**config.mk**
```make
export PLATFORM = ihp-sg13g2
export DESIGN_NAME = pwm_chan_scheduler
export DESIGN_NICKNAME = d
export VERILOG_FILES = /design/src/rtl/pwm_chan_scheduler.sv
export SDC_FILE = /design/constraint.sdc
export NUM_CORES = 1
export LEC_CHECK = 0
export BUFFER_PORTS_ARGS = -buffer_cell sg13g2_buf_2
export CORE_AREA = 24 24 125 128
export DETAILED_ROUTE_END_ITERATION = 12
export DIE_AREA = 0 0 149 152
export MAX_ROUTING_LAYER = Metal4
export PLACE_DENSITY = 0.89
export SLEW_MARGIN = 20
export SYNTH_ARGS = -nofsm -noshare
export SYNTH_HDL_FRONTEND = slang
export SYNTH_SLANG_ARGS = --single-unit
```
**constraint.sdc**
```tcl
create_clock -name clk_50M -period 1.7 [get_ports clk_50M]
set_input_delay 0.255 -clock clk_50M [delete_from_list [all_inputs] [get_ports clk_50M]]
set_output_delay 0.255 -clock clk_50M [all_outputs]
set_load 0.01 [all_outputs]
```
**src/rtl/pwm_chan_scheduler.sv**
```systemverilog
// pwm_chan_scheduler
//   Fires the selected PWM/DAC pattern channels one at a time in ascending
//   channel order, with a programmable idle gap between channels. Each
//   channel is started with a one-cycle pwm_en pulse. Its busy/valid
//   handshake is then tracked until the channel completes.
//
//   Optional feature macro: PWM_SCHED_TIMEOUT_EN adds a WAIT_VALID watchdog
//   of _TIMEOUT_WIDTH bits. Without it, WAIT_VALID waits indefinitely.
//
// Ports
//   clk_50M      system clock, rising edge
//   rst          synchronous active-high reset
//   cmd_valid    command strobe, accepted when cmd_ready is high
//   cmd_ch_mask  channels to run (bit i = channel i)
//   cmd_gap      idle cycles between consecutive channels
//   cmd_ready    high only while idle
//   abort        synchronous abort of the running sequence
//   pwm_en       one-hot, one-cycle start pulse per channel
//   pwm_busy     channel busy flags
//   pwm_valid    channel end-of-pattern pulses
//   cur_ch       index of the active channel
//   sched_busy   high while a sequence is in progress
//   sched_done   one-cycle pulse on normal completion
//   err_ch       sticky per-channel error flags, cleared on accept
module pwm_chan_scheduler #(
  parameter int unsigned _NUM_CHANNELS  = 4,
  parameter int unsigned _GAP_WIDTH     = 16,
  parameter int unsigned _TIMEOUT_WIDTH = 24,
  localparam int unsigned CH_W = (_NUM_CHANNELS > 1) ? $clog2(_NUM_CHANNELS) : 1
) (
  input  logic                     clk_50M,
  input  logic                     rst,
  input  logic                     cmd_valid,
  input  logic [_NUM_CHANNELS-1:0] cmd_ch_mask,
  input  logic [_GAP_WIDTH-1:0]    cmd_gap,
  output logic                     cmd_ready,
  input  logic                     abort,
  output logic [_NUM_CHANNELS-1:0] pwm_en,
  input  logic [_NUM_CHANNELS-1:0] pwm_busy,
  input  logic [_NUM_CHANNELS-1:0] pwm_valid,
  output logic [CH_W-1:0]          cur_ch,
  output logic                     sched_busy,
  output logic                     sched_done,
  output logic [_NUM_CHANNELS-1:0] err_ch
);

  typedef enum logic [2:0] {
    IDLE, PICK, FIRE, WAIT_BUSY, WAIT_VALID, GAP, DONE
  } state_t;

  state_t                   state, state_n;
  logic [_NUM_CHANNELS-1:0] pend, pend_n, err_n, en_n;
  logic [CH_W-1:0]          cur_n, lowest;
  logic [_GAP_WIDTH-1:0]    gap_q, gap_q_n, gap_cnt, gap_cnt_n;
  logic [3:0]               wb_cnt, wb_cnt_n;
  logic                     ch_complete, sel_busy, sel_valid;
`ifdef PWM_SCHED_TIMEOUT_EN
  logic [_TIMEOUT_WIDTH-1:0] wv_cnt, wv_cnt_n;
`else
  // Watchdog width only matters when the watchdog is built.
  if (_TIMEOUT_WIDTH == 0) begin : g_no_watchdog
  end
`endif

  assign sel_busy  = pwm_busy[cur_ch];
  assign sel_valid = pwm_valid[cur_ch];

  always_comb begin
    lowest = '0;
    for (int unsigned i = _NUM_CHANNELS; i > 0; i--) begin
      if (pend[i-1]) lowest = CH_W'(i - 1);
    end
  end

  always_comb begin
    state_n     = state;
    pend_n      = pend;
    cur_n       = cur_ch;
    err_n       = err_ch;
    gap_q_n     = gap_q;
    gap_cnt_n   = gap_cnt;
    wb_cnt_n    = wb_cnt;
    ch_complete = 1'b0;
    en_n        = '0;
`ifdef PWM_SCHED_TIMEOUT_EN
    wv_cnt_n    = wv_cnt;
`endif

    case (state)
      IDLE: begin
        if (cmd_valid) begin
          pend_n  = cmd_ch_mask;
          gap_q_n = cmd_gap;
          err_n   = '0;
          state_n = PICK;
        end
      end
      PICK: begin
        if (pend == '0) begin
          state_n = DONE;
        end else begin
          cur_n          = lowest;
          pend_n[lowest] = 1'b0;
          state_n        = FIRE;
        end
      end
      FIRE: begin
        wb_cnt_n = '0;
        state_n  = WAIT_BUSY;
      end
      WAIT_BUSY: begin
        if (sel_valid) begin
          ch_complete = 1'b1;
        end else if (sel_busy) begin
          state_n = WAIT_VALID;
`ifdef PWM_SCHED_TIMEOUT_EN
          wv_cnt_n = _TIMEOUT_WIDTH'(1);
`endif
        end else if (wb_cnt == 4'd15) begin
          // 16th cycle in WAIT_BUSY with no response from the channel.
          err_n[cur_ch] = 1'b1;
          ch_complete   = 1'b1;
        end else begin
          wb_cnt_n = wb_cnt + 4'd1;
        end
      end
      WAIT_VALID: begin
        if (sel_valid) begin
          ch_complete = 1'b1;
        end
`ifdef PWM_SCHED_TIMEOUT_EN
        // Counter holds the 1-based cycle number within WAIT_VALID.
        else if (wv_cnt == '1) begin
          err_n[cur_ch] = 1'b1;
          ch_complete   = 1'b1;
        end else begin
          wv_cnt_n = wv_cnt + 1'b1;
        end
`endif
      end
      GAP: begin
        // Counter starts at 1, so gap_q idle cycles elapse before PICK.
        if (gap_cnt == gap_q) state_n = PICK;
        else gap_cnt_n = gap_cnt + 1'b1;
      end
      DONE: state_n = IDLE;
      default: state_n = IDLE;
    endcase

    if (ch_complete) begin
      if (pend == '0) begin
        state_n = DONE;
      end else if (gap_q == '0) begin
        state_n = PICK;
      end else begin
        state_n   = GAP;
        gap_cnt_n = _GAP_WIDTH'(1);
      end
    end

    if (abort && state != IDLE) begin
      state_n = IDLE;
      pend_n  = '0;
    end

    // Outputs are registered from the next state, so an abort in PICK
    // suppresses the pulse that FIRE would otherwise present.
    if (state_n == FIRE) en_n[cur_n] = 1'b1;
  end

  always_ff @(posedge clk_50M) begin
    if (rst) begin
      state      <= IDLE;
      pend       <= '0;
      gap_q      <= '0;
      gap_cnt    <= '0;
      wb_cnt     <= '0;
      cur_ch     <= '0;
      err_ch     <= '0;
      pwm_en     <= '0;
      cmd_ready  <= 1'b1;
      sched_busy <= 1'b0;
      sched_done <= 1'b0;
`ifdef PWM_SCHED_TIMEOUT_EN
      wv_cnt     <= '0;
`endif
    end else begin
      state      <= state_n;
      pend       <= pend_n;
      gap_q      <= gap_q_n;
      gap_cnt    <= gap_cnt_n;
      wb_cnt     <= wb_cnt_n;
      cur_ch     <= cur_n;
      err_ch     <= err_n;
      pwm_en     <= en_n;
      cmd_ready  <= (state_n == IDLE);
      sched_busy <= (state_n != IDLE);
      sched_done <= (state_n == DONE);
`ifdef PWM_SCHED_TIMEOUT_EN
      wv_cnt     <= wv_cnt_n;
`endif
    end
  end

endmodule

```
* Yosys cells after proc, flatten, opt, wreduce, memory -nomap -nowiden
Cells that the tools add are included.
** Cells by class
- $add $sub $neg :: 2
- $lt $le $gt $ge :: 6
- Equal/unequal tests :: 15
- Multiplexer cells :: 48
- Bitwise gates (word level) :: 4
- Reductions and logical operators :: 19
** Operators with widths (count)
- 16-bit two-way mux :: 5
- 4-bit two-way mux :: 9
- 3-bit two-way mux :: 9
- 4-bit case mux with 2 select lines :: 3
- 3-bit case mux with 6 select lines :: 1
- 16-bit by 1-bit adder with 16-bit output (second input constant) :: 1
- 16-bit == test :: 1
- 16-bit logical NOT :: 1
- 2-bit two-way mux :: 6
- 2-bit inequality test (second input constant) :: 6
- 3-bit by 2-bit == test with 1-bit output (second input constant) :: 3
- 3-bit == test (second input constant) :: 3
- 2-bit by 3-bit less-than comparator with 1-bit output (second input constant) :: 3
- 1-bit two-way mux :: 9
- 1-bit demux with 2-bit select :: 3
- 2-bit by 1-bit greater-or-equal comparator with 1-bit output (second input constant) :: 3
- 3-bit logical NOT :: 2
- 2-bit nonzero test :: 3
- 3-bit nonzero test :: 2
- 5-bit AND reduction :: 1
- 4-bit by 1-bit adder with 4-bit output (second input constant) :: 1
- 4-bit bitwise AND :: 1
- 1-bit binary-select mux with 2-bit select :: 2
- 4-bit == test (second input constant) :: 1
- 11 further kinds :: 15
** Word-level totals
- Register bits after elaboration :: 56
- Input port bits :: 32
- Output and inout bits :: 13
- Word-level logic and storage cells :: 105

* Logic depth before layout (Yosys ltp)
Gate-level depths: netlist of run 1.
- Depth after elaboration :: 12
- Depth in mapped cells :: 8
- Depth with buffers taken out :: 6

* Worst setup path after synthesis of run 1
No wires, ideal clock.
- Path type :: flip-flop to flip-flop
- Start point :: register cur_ch[1]
- End point :: register gap_cnt[10]
- Setup time :: 0.120 ns
- Arrival :: 1.273 ns
- Required time :: 1.580 ns
- Path slack :: 0.307 ns
- Stages on the path, launching flop included :: 8
- Buffers on the path :: 1
- Period minus slack after synthesis :: 1.393 ns
- Path through :: dfrbpq_1 -> mux4_1 -> or3_1 -> a221oi_1 -> nand2b_1 -> nand2_2 -> buf_2 -> nor2_1
** Between the ends
- Word-level cells in the longest chain between the ends :: 6
- Elaborated cells between the ends (all ways) :: 9
- Those cells by class :: mux (9)
** Ends and longest elaborated chain
- start: declaration :: RTL line 41 : output logic [CH_W-1:0] cur_ch,
- start signal: assignment :: RTL line 193 : cur_ch <= cur_n;
- 1-bit binary-select mux with 2-bit select :: RTL line 65 : assign sel_busy = pwm_busy[cur_ch];
- 1-bit two-way mux (not written as such) :: RTL line 65
- 1-bit two-way mux :: RTL line 114 : end else if (sel_busy) begin
- 1-bit two-way mux :: RTL line 112 : if (sel_valid) begin
- 1-bit case mux with 2 select lines (*) :: RTL line 89 : case (state)
- 16-bit two-way mux (*) :: RTL line 150 : if (ch_complete) begin
- end signal: assignment :: RTL line 191 : gap_cnt <= gap_cnt_n;
- end: declaration :: RTL line 54 : logic [_GAP_WIDTH-1:0] gap_q, gap_q_n, gap_cnt, gap_cnt_n;
Mark *: on every way between the ends. The rest lies on a longest branch, timed or not. The select of a mux whose other input is x is not followed.
A chain may end at the register's enable or synchronous reset.

* Worst setup path after layout of run 1
- Start point :: register cur_ch[1]
- End point :: register gap_cnt[1]
Same word-level chain as after synthesis.

==> results.yml, run 1 <==
run_status:
  outcome: "finished, final reports clean"
placed_design:
  portBuffers: 44
  dpl.hpwl_mm: 8.39
  dp.cells: 440
  dp_slack_ns: 0.0752
  gp_congestion: 0.619
drt:
  first_iter_violations: 133
  wl_per_cell_um: 22.7
  postRouteAntennaNets: 0
  wl_metal2_mm: 5.53
  drt_first_pass_iters: 4
  route.metal4.wl_um: 472
  avgViaCountPerCell: 5.80
  wl_metal3_mm: 4.21
  num_vias: 2617
  totalWireLength_mm: 10.2
  drc_errors: 0
clocking:
  cts_resized: 0
  path_clk_slew_ns: 0.05
  cts-root-buf: "buf_4"
  tritoncts: "done"
  clock_latency_ns: 0.24
  clockBufferDepth: 2
  cts_buffers: 9
  cts_sinks: 56
  htree_levels: 3
worst_setup_path:
  cp-start-kind: "register"
  cp.required_ns: 1.82
  end_kind: "register"
  cp.arrival_ns: 1.81
  critPathKind: "register to register"
  path_max_fanout: 8
  reg2regPathDepth: 7
timing:
  setup_viol: 0
  min_period_ns: 1.69
  fmax_mhz: 590
  tightest_slew_ns: 0.286
  slew_headroom_pct: 88.6
  setup_tns_ns: 0
  maxSlewViolCount: 0
  post-route-period-util_pct: 99.7
  skew_ns: 0.00610
  hold_viol_final: 0
  timing.final.ws_setup_ns: 0.00513
  drv_fanout: 0
final_layout:
  layout-drive-gt1-share_pct: 12.2
  antenna_cells: 0
  nets: 485
  nFillCells: 499
  syn_to_final_growth_pct: 17.4
  finish.utilization_pct: 65.0
  fin_cells: 451
synth:
  ys_types: 31
  synth_area_sq_um: 5490
  ys_seq_elements: 56
  synthFlopType: "dfrbpq_1"
  yosysWarnings: 1
  seq_area_frac_synth_pct: 50.0
  syn_inst: 338
  synth_area_per_cell_sq_um: 16.2
die:
  rows: 26
  core_sq_um: 9910
  die_w_um: 149
  start_util_pct: 55.4
  dieArea_sq_um: 22600
  taps: 0
  io_pins: 45
  fp.dieH_um: 152
grt:
  grt.overflow.total: 0
  groute.usage.overall_pct: 8.85
  antenna_found_initial: 0
  grt_pass1_vias: 2742
  grt_max_degree: 9
  grt_pass1_wl_mm: 16.8
min_path:
  min_path_type: "primary input to register"
  whs_path_depth: 3
pwr:
  ir_worst_vdd_mv: 4.02
  powerDensity_nw_per_um2: 511
  p_leak_nw: 241
  power_mw: 3.29
flow_run:
  max_cap_violations: 0
==> synth_stat cells, types with 2 or more instances <==
cell type / number / area (sq um)
inv_1: 17 / 92.5
a221oi_1: 4 / 58.1
or3_1: 6 / 76.2
buf_2: 2 / 18.1
and2_1: 6 / 54.4
or2_1: 4 / 36.3
buf_1: 15 / 109
nand3_1: 7 / 63.5
xnor2_1: 27 / 392
nor2b_1: 4 / 36.3
a21o_1: 7 / 88.9
nor3_1: 18 / 163
nand4_1: 9 / 98.0
nand2_1: 43 / 312
mux4_1: 2 / 76.2
and4_1: 6 / 87.1
nor4_1: 11 / 120
a22oi_1: 4 / 43.4
nand2b_1: 9 / 81.6
a21oi_1: 36 / 327
o21ai_1: 11 / 99.8
nor2_1: 25 / 181
dfrbpq_1: 56 / 2740
xor2_1: 2 / 29.0
==> cell type report <==
cell class | count | area [sq um] | share of cell area (%)
Clock buffer | 9 | 131 | 2.03
Tie cell | 56 | 406 | 6.31
Timing Repair Buffer | 67 | 566 | 8.79
Multi-Input combinational cell | 246 | 2500 | 38.8
Inverter | 17 | 92.5 | 1.44
Sequential cell | 56 | 2740 | 42.6
==> state kept, by name, summed over array words and instances, names as in the netlist <==
register    count
gap_cnt        16
gap_q          16
err_ch          4
pend            4
pwm_en          4
wb_cnt          4
state           3
cur_ch          2
cmd_ready       1
sched_busy      1
sched_done      1
==> cells by family (layout without fill, tap and decap cells) <==
family / after synthesis / count (layout) / share of synthesized area [%]
compound gates: 62 / 62 / 11.2
xor+xnor: 29 / 29 / 7.67
flops: 56 / 56 / 50.0
other cells: 1 / 56 / 0.132
buf+inv: 35 / 93 / 4.27
simple gates: 152 / 152 / 25.0
mux: 3 / 3 / 1.72
==> cells in the final DEF (no fill, tap or decap), drive strengths merged <==
cell type,count
or3,6
a22oi,4
nand2,44
nand2b,9
tiehi,56
and2,6
nand3,7
and4,6
nand4,9
or2,4
nor2,25
a21o,7
a21oi,36
nor4,12
nand3b,1
xor2,2
or4,1
a221oi,4
nor3,18
buf,76
mux4,2
o21ai,11
nor2b,4
xnor2,27
inv,17
mux2,1
dfrbpq,56
==> power breakdown <==
part | switching (mW) | internal [mW] | total (mW)
registers | 0.0934 | 1.98 | 2.08
clock network | 0.268 | 0.195 | 0.464
logic | 0.438 | 0.316 | 0.753
==> repair_timing <==
action,in CTS,in global routing
setup endpoints to repair,0,8
hold buffers,0,0
setup buffers,0,2
==> path summary, 6_finish.rpt <==
check / startpoint / end / slack (ns)
worst min register to register: err_ch[3] / err_ch[3] / 0.30
worst max register to register: cur_ch[1] / gap_cnt[1] / 0.005
worst min-delay path: cmd_gap[14] / gap_q[14] / 0.19
worst max-delay path: cur_ch[1] / gap_cnt[1] / 0.005
==> critical path: stages (launching register included) <==
cell and delay (ns):
dfrbpq_1 0.28, mux4_1 0.31, or3_1 0.18, a221oi_1 0.26, nand2b_1 0.17, nand2_2 0.12
buf_1 0.18, nor2_1 0.07
==> per-layer routing <==
layer | part of all wire (%) | vias to the layer above | track usage [%]
Metal5 | 0 | - | -
Metal4 | 4.6 | 0 | 0.296
Metal3 | 41 | 76 | 9.49
Metal2 | 54 | 1155 | 16.6
Metal1 | - | 1386 | -
==> through the flow <==
stage	area (sq um)	hold slack, ns
detailed placement	6300	0.281
finish	6440	0.186
floorplan	5890	0.275
CTS	6430	0.176
global route	6440	0.155
global placement	6300	0.274
(Power assumes the default switching activity.)
==> inputs of run 2 (changes only) <==
ABC_AREA = 1   (was unset)
CORE_AREA = 24 24 123 126   (was 24 24 125 128)
DIE_AREA = 0 0 147 150   (was 0 0 149 152)
PLACE_DENSITY = 0.88   (was 0.89)
==> results.yml, run 2 <==
run_status:
  outcome: "finished, violations left"
  violations: "negative setup slack"
clocking:
  cts-root-buf: "buf_4"
  clockBufferDepth: 2
  cts_buffers: 9
  tritoncts: "done"
  cts_sinks: 56
  clock_latency_ns: 0.23
  htree_levels: 3
  path_clk_slew_ns: 0.05
  cts_hold_buf: 0
worst_setup_path:
  cp.arrival_ns: 1.89
  cp-start-kind: "register"
  critPathKind: "register to register"
  cp_num_buf_inv: 1
  cp_slowest_cell: "dfrbpq_1"
  cp.required_ns: 1.82
  path_max_fanout: 4
  end_kind: "register"
  crit_family: "simple AND/OR/NAND/NOR gates"
  crit_chain: "xor2_1, nor2_1, nand2_1, nor2_2, nand2_2, nand4_1, nor3_2, nand4_1, nor3_2, nand3_1, buf_1, nor3_2, nand2_2, nand2_2, nor2b_2"
  slowest_delay_ns: 0.23
grt:
  grt_max_degree: 9
  grt_use_metal2_pct: 17.3
  grt.overflow.total: 0
  antenna_found_initial: 0
  grt_pass1_vias: 2546
  grt-busiest-layer: "Metal2"
  metal4_usage_pct: 0
  grt_pass1_wl_mm: 15.2
  groute.usage.overall_pct: 8.58
  metal3_usage_pct: 8.45
drt:
  wl_per_cell_um: 19.9
  postRouteAntennaNets: 0
  drc_errors: 0
  totalWireLength_mm: 9.81
  num_vias: 2633
  first_iter_violations: 227
  drt_first_pass_iters: 4
  avgViaCountPerCell: 5.35
placed_design:
  dp.cells: 459
  gp_congestion: 0.594
  dpl.hpwl_mm: 7.57
  portBuffers: 44
min_path:
  min_path_type: "primary input to register"
synth:
  seq_area_frac_synth_pct: 52.9
  synthFlopType: "dfrbpq_1"
  ys_top_cells_by_count: "56 x dfrbpq_1, 56 x inv_1, 56 x nor2_1, 33 x nand2_1, 29 x a21oi_1"
  synth_area_per_cell_sq_um: 14.9
  synth_top_area_share_pct: 52.9
  yosysTopAreaCell: "dfrbpq_1"
  ys_types: 28
  synth_area_leaders: "dfrbpq_1 53%, nor2_1 7.8%, inv_1 5.9%"
  yosysWarnings: 1
  synth_area_sq_um: 5190
  syn_inst: 349
  ys_seq_elements: 56
timing:
  slew_headroom_pct: 90.0
  tightest_slew_ns: 0.251
  fmax_mhz: 565
  maxSlewViolCount: 0
  setup_viol: 3
  post-route-period-util_pct: 104
  drv_fanout: 0
  min_period_ns: 1.77
  hold_ws_ns: 0.194
  skew_ns: 0.00396
  timing.final.ws_setup_ns: -0.0706
  hold_viol_final: 0
  rsz0062_at_grt: "yes"
die:
  rows: 26
  taps: 0
  dieArea_sq_um: 22100
  fp.dieH_um: 150
  io_pins: 45
  start_util_pct: 53.4
  core_sq_um: 9720
  die_w_um: 147
pwr:
  powerDensity_nw_per_um2: 553
  ir_worst_vdd_mv: 10.2
  p_leak_nw: 232
  power_mw: 3.58
final_layout:
  antenna_cells: 0
  finish.utilization_pct: 66.7
  layout_common_cells: "56 x tiehi, 54 x inv_1, 49 x nor2_1, 49 x buf_2, 42 x dfrbpq_1"
  fin_cells: 492
  layout-drive-gt1-share_pct: 20.5
  multiInputGateArea_sq_um: 2130
  regArea_sq_um: 2770
  nFillCells: 483
  syn_to_final_growth_pct: 25.0
  final_common_cell: "tiehi"
  nets: 526
  top_regs: "gap_cnt x16, gap_q x16"
flow_run:
  max_cap_violations: 0
run 2: cell count changes in the layout (fill, tap and decap cells not counted), sizes merged, moves of 12 or more:
cell,previous run,this run
nor2,25,57
xor2,2,14
o21ai,11,25
buf,76,96
xnor2,27,1
inv,17,59
run 2: area by class of cell:
type                    instances  share of cell area [%]
tie cells                      56                    6.27
repair buffers                 87                    11.1
multi-input cells             225                    32.8
flip-flops and latches         56                    42.7
inverters                      59                    5.09
clock buffers                   9                    2.02
run 2: worst paths after layout:
check                 start     endpoint  slack (ns)  cells after the start
min          cmd_ch_mask[2]      pend[2]        0.19                      3
min reg2reg       err_ch[3]    err_ch[3]        0.29                      2
max reg2reg        gap_q[6]  gap_cnt[15]       -0.07                     15
max                gap_q[6]  gap_cnt[15]       -0.07                     15
run 2: repair_timing:
item | in CTS | in global routing
gates resized for setup | 9 | 27
pin swaps | 2 | 6
endpoints found under the setup margin | 7 | 20
setup buffers | 18 | 10
run 2: kinds of logic after synthesis:
family / Yosys count / synth area share (%)
and+or+nand+nor: 150 / 24.5
buffers and inverters: 67 / 7.42
AOI/OAI and AO/OA: 60 / 10.8
DFF: 56 / 52.9
xor gates and xnor gates: 15 / 4.20
other: 1 / 0.140
run 2: per-stage QoR:
step / setup TNS (ns) / cell area, sq um / setup WS, ns
4_1_cts: -0.0346 / 6350 / -0.0346
2_1_floorplan: 0 / 5580 / 0.0371
3_3_place_gp: 0 / 6070 / 0.0405
6_report: -0.125 / 6480 / -0.0706
5_1_grt: -0.989 / 6480 / -0.207
3_5_place_dp: -0.299 / 6070 / -0.138
run 2: per-layer routing:
metal	wire length, um	up-vias	share of wire, %
Metal1	-	1405	-
Metal2	5420	1129	55
Metal3	3830	99	39
Metal4	560	0	5.7
Metal5	0	-	0
run 2: worst reg2reg max path, stage by stage, from the launching register on:
cell and delay, ns:
dfrbpq_1 0.23, xor2_1 0.13, nor2_1 0.05, nand2_1 0.04, nor2_2 0.04, nand2_2 0.04, nand4_1 0.15, nor3_2 0.12
nand4_1 0.16, nor3_2 0.13, nand3_1 0.12, buf_1 0.09, nor3_2 0.14, nand2_2 0.08, nand2_2 0.04, nor2b_2 0.09
run 2: report_power, final:
| part | internal, mW | switching (mW) |
|---|---|---|
| Sequential | 2.08 | 0.114 |
| Combinational | 0.352 | 0.573 |
| Clock | 0.195 | 0.265 |
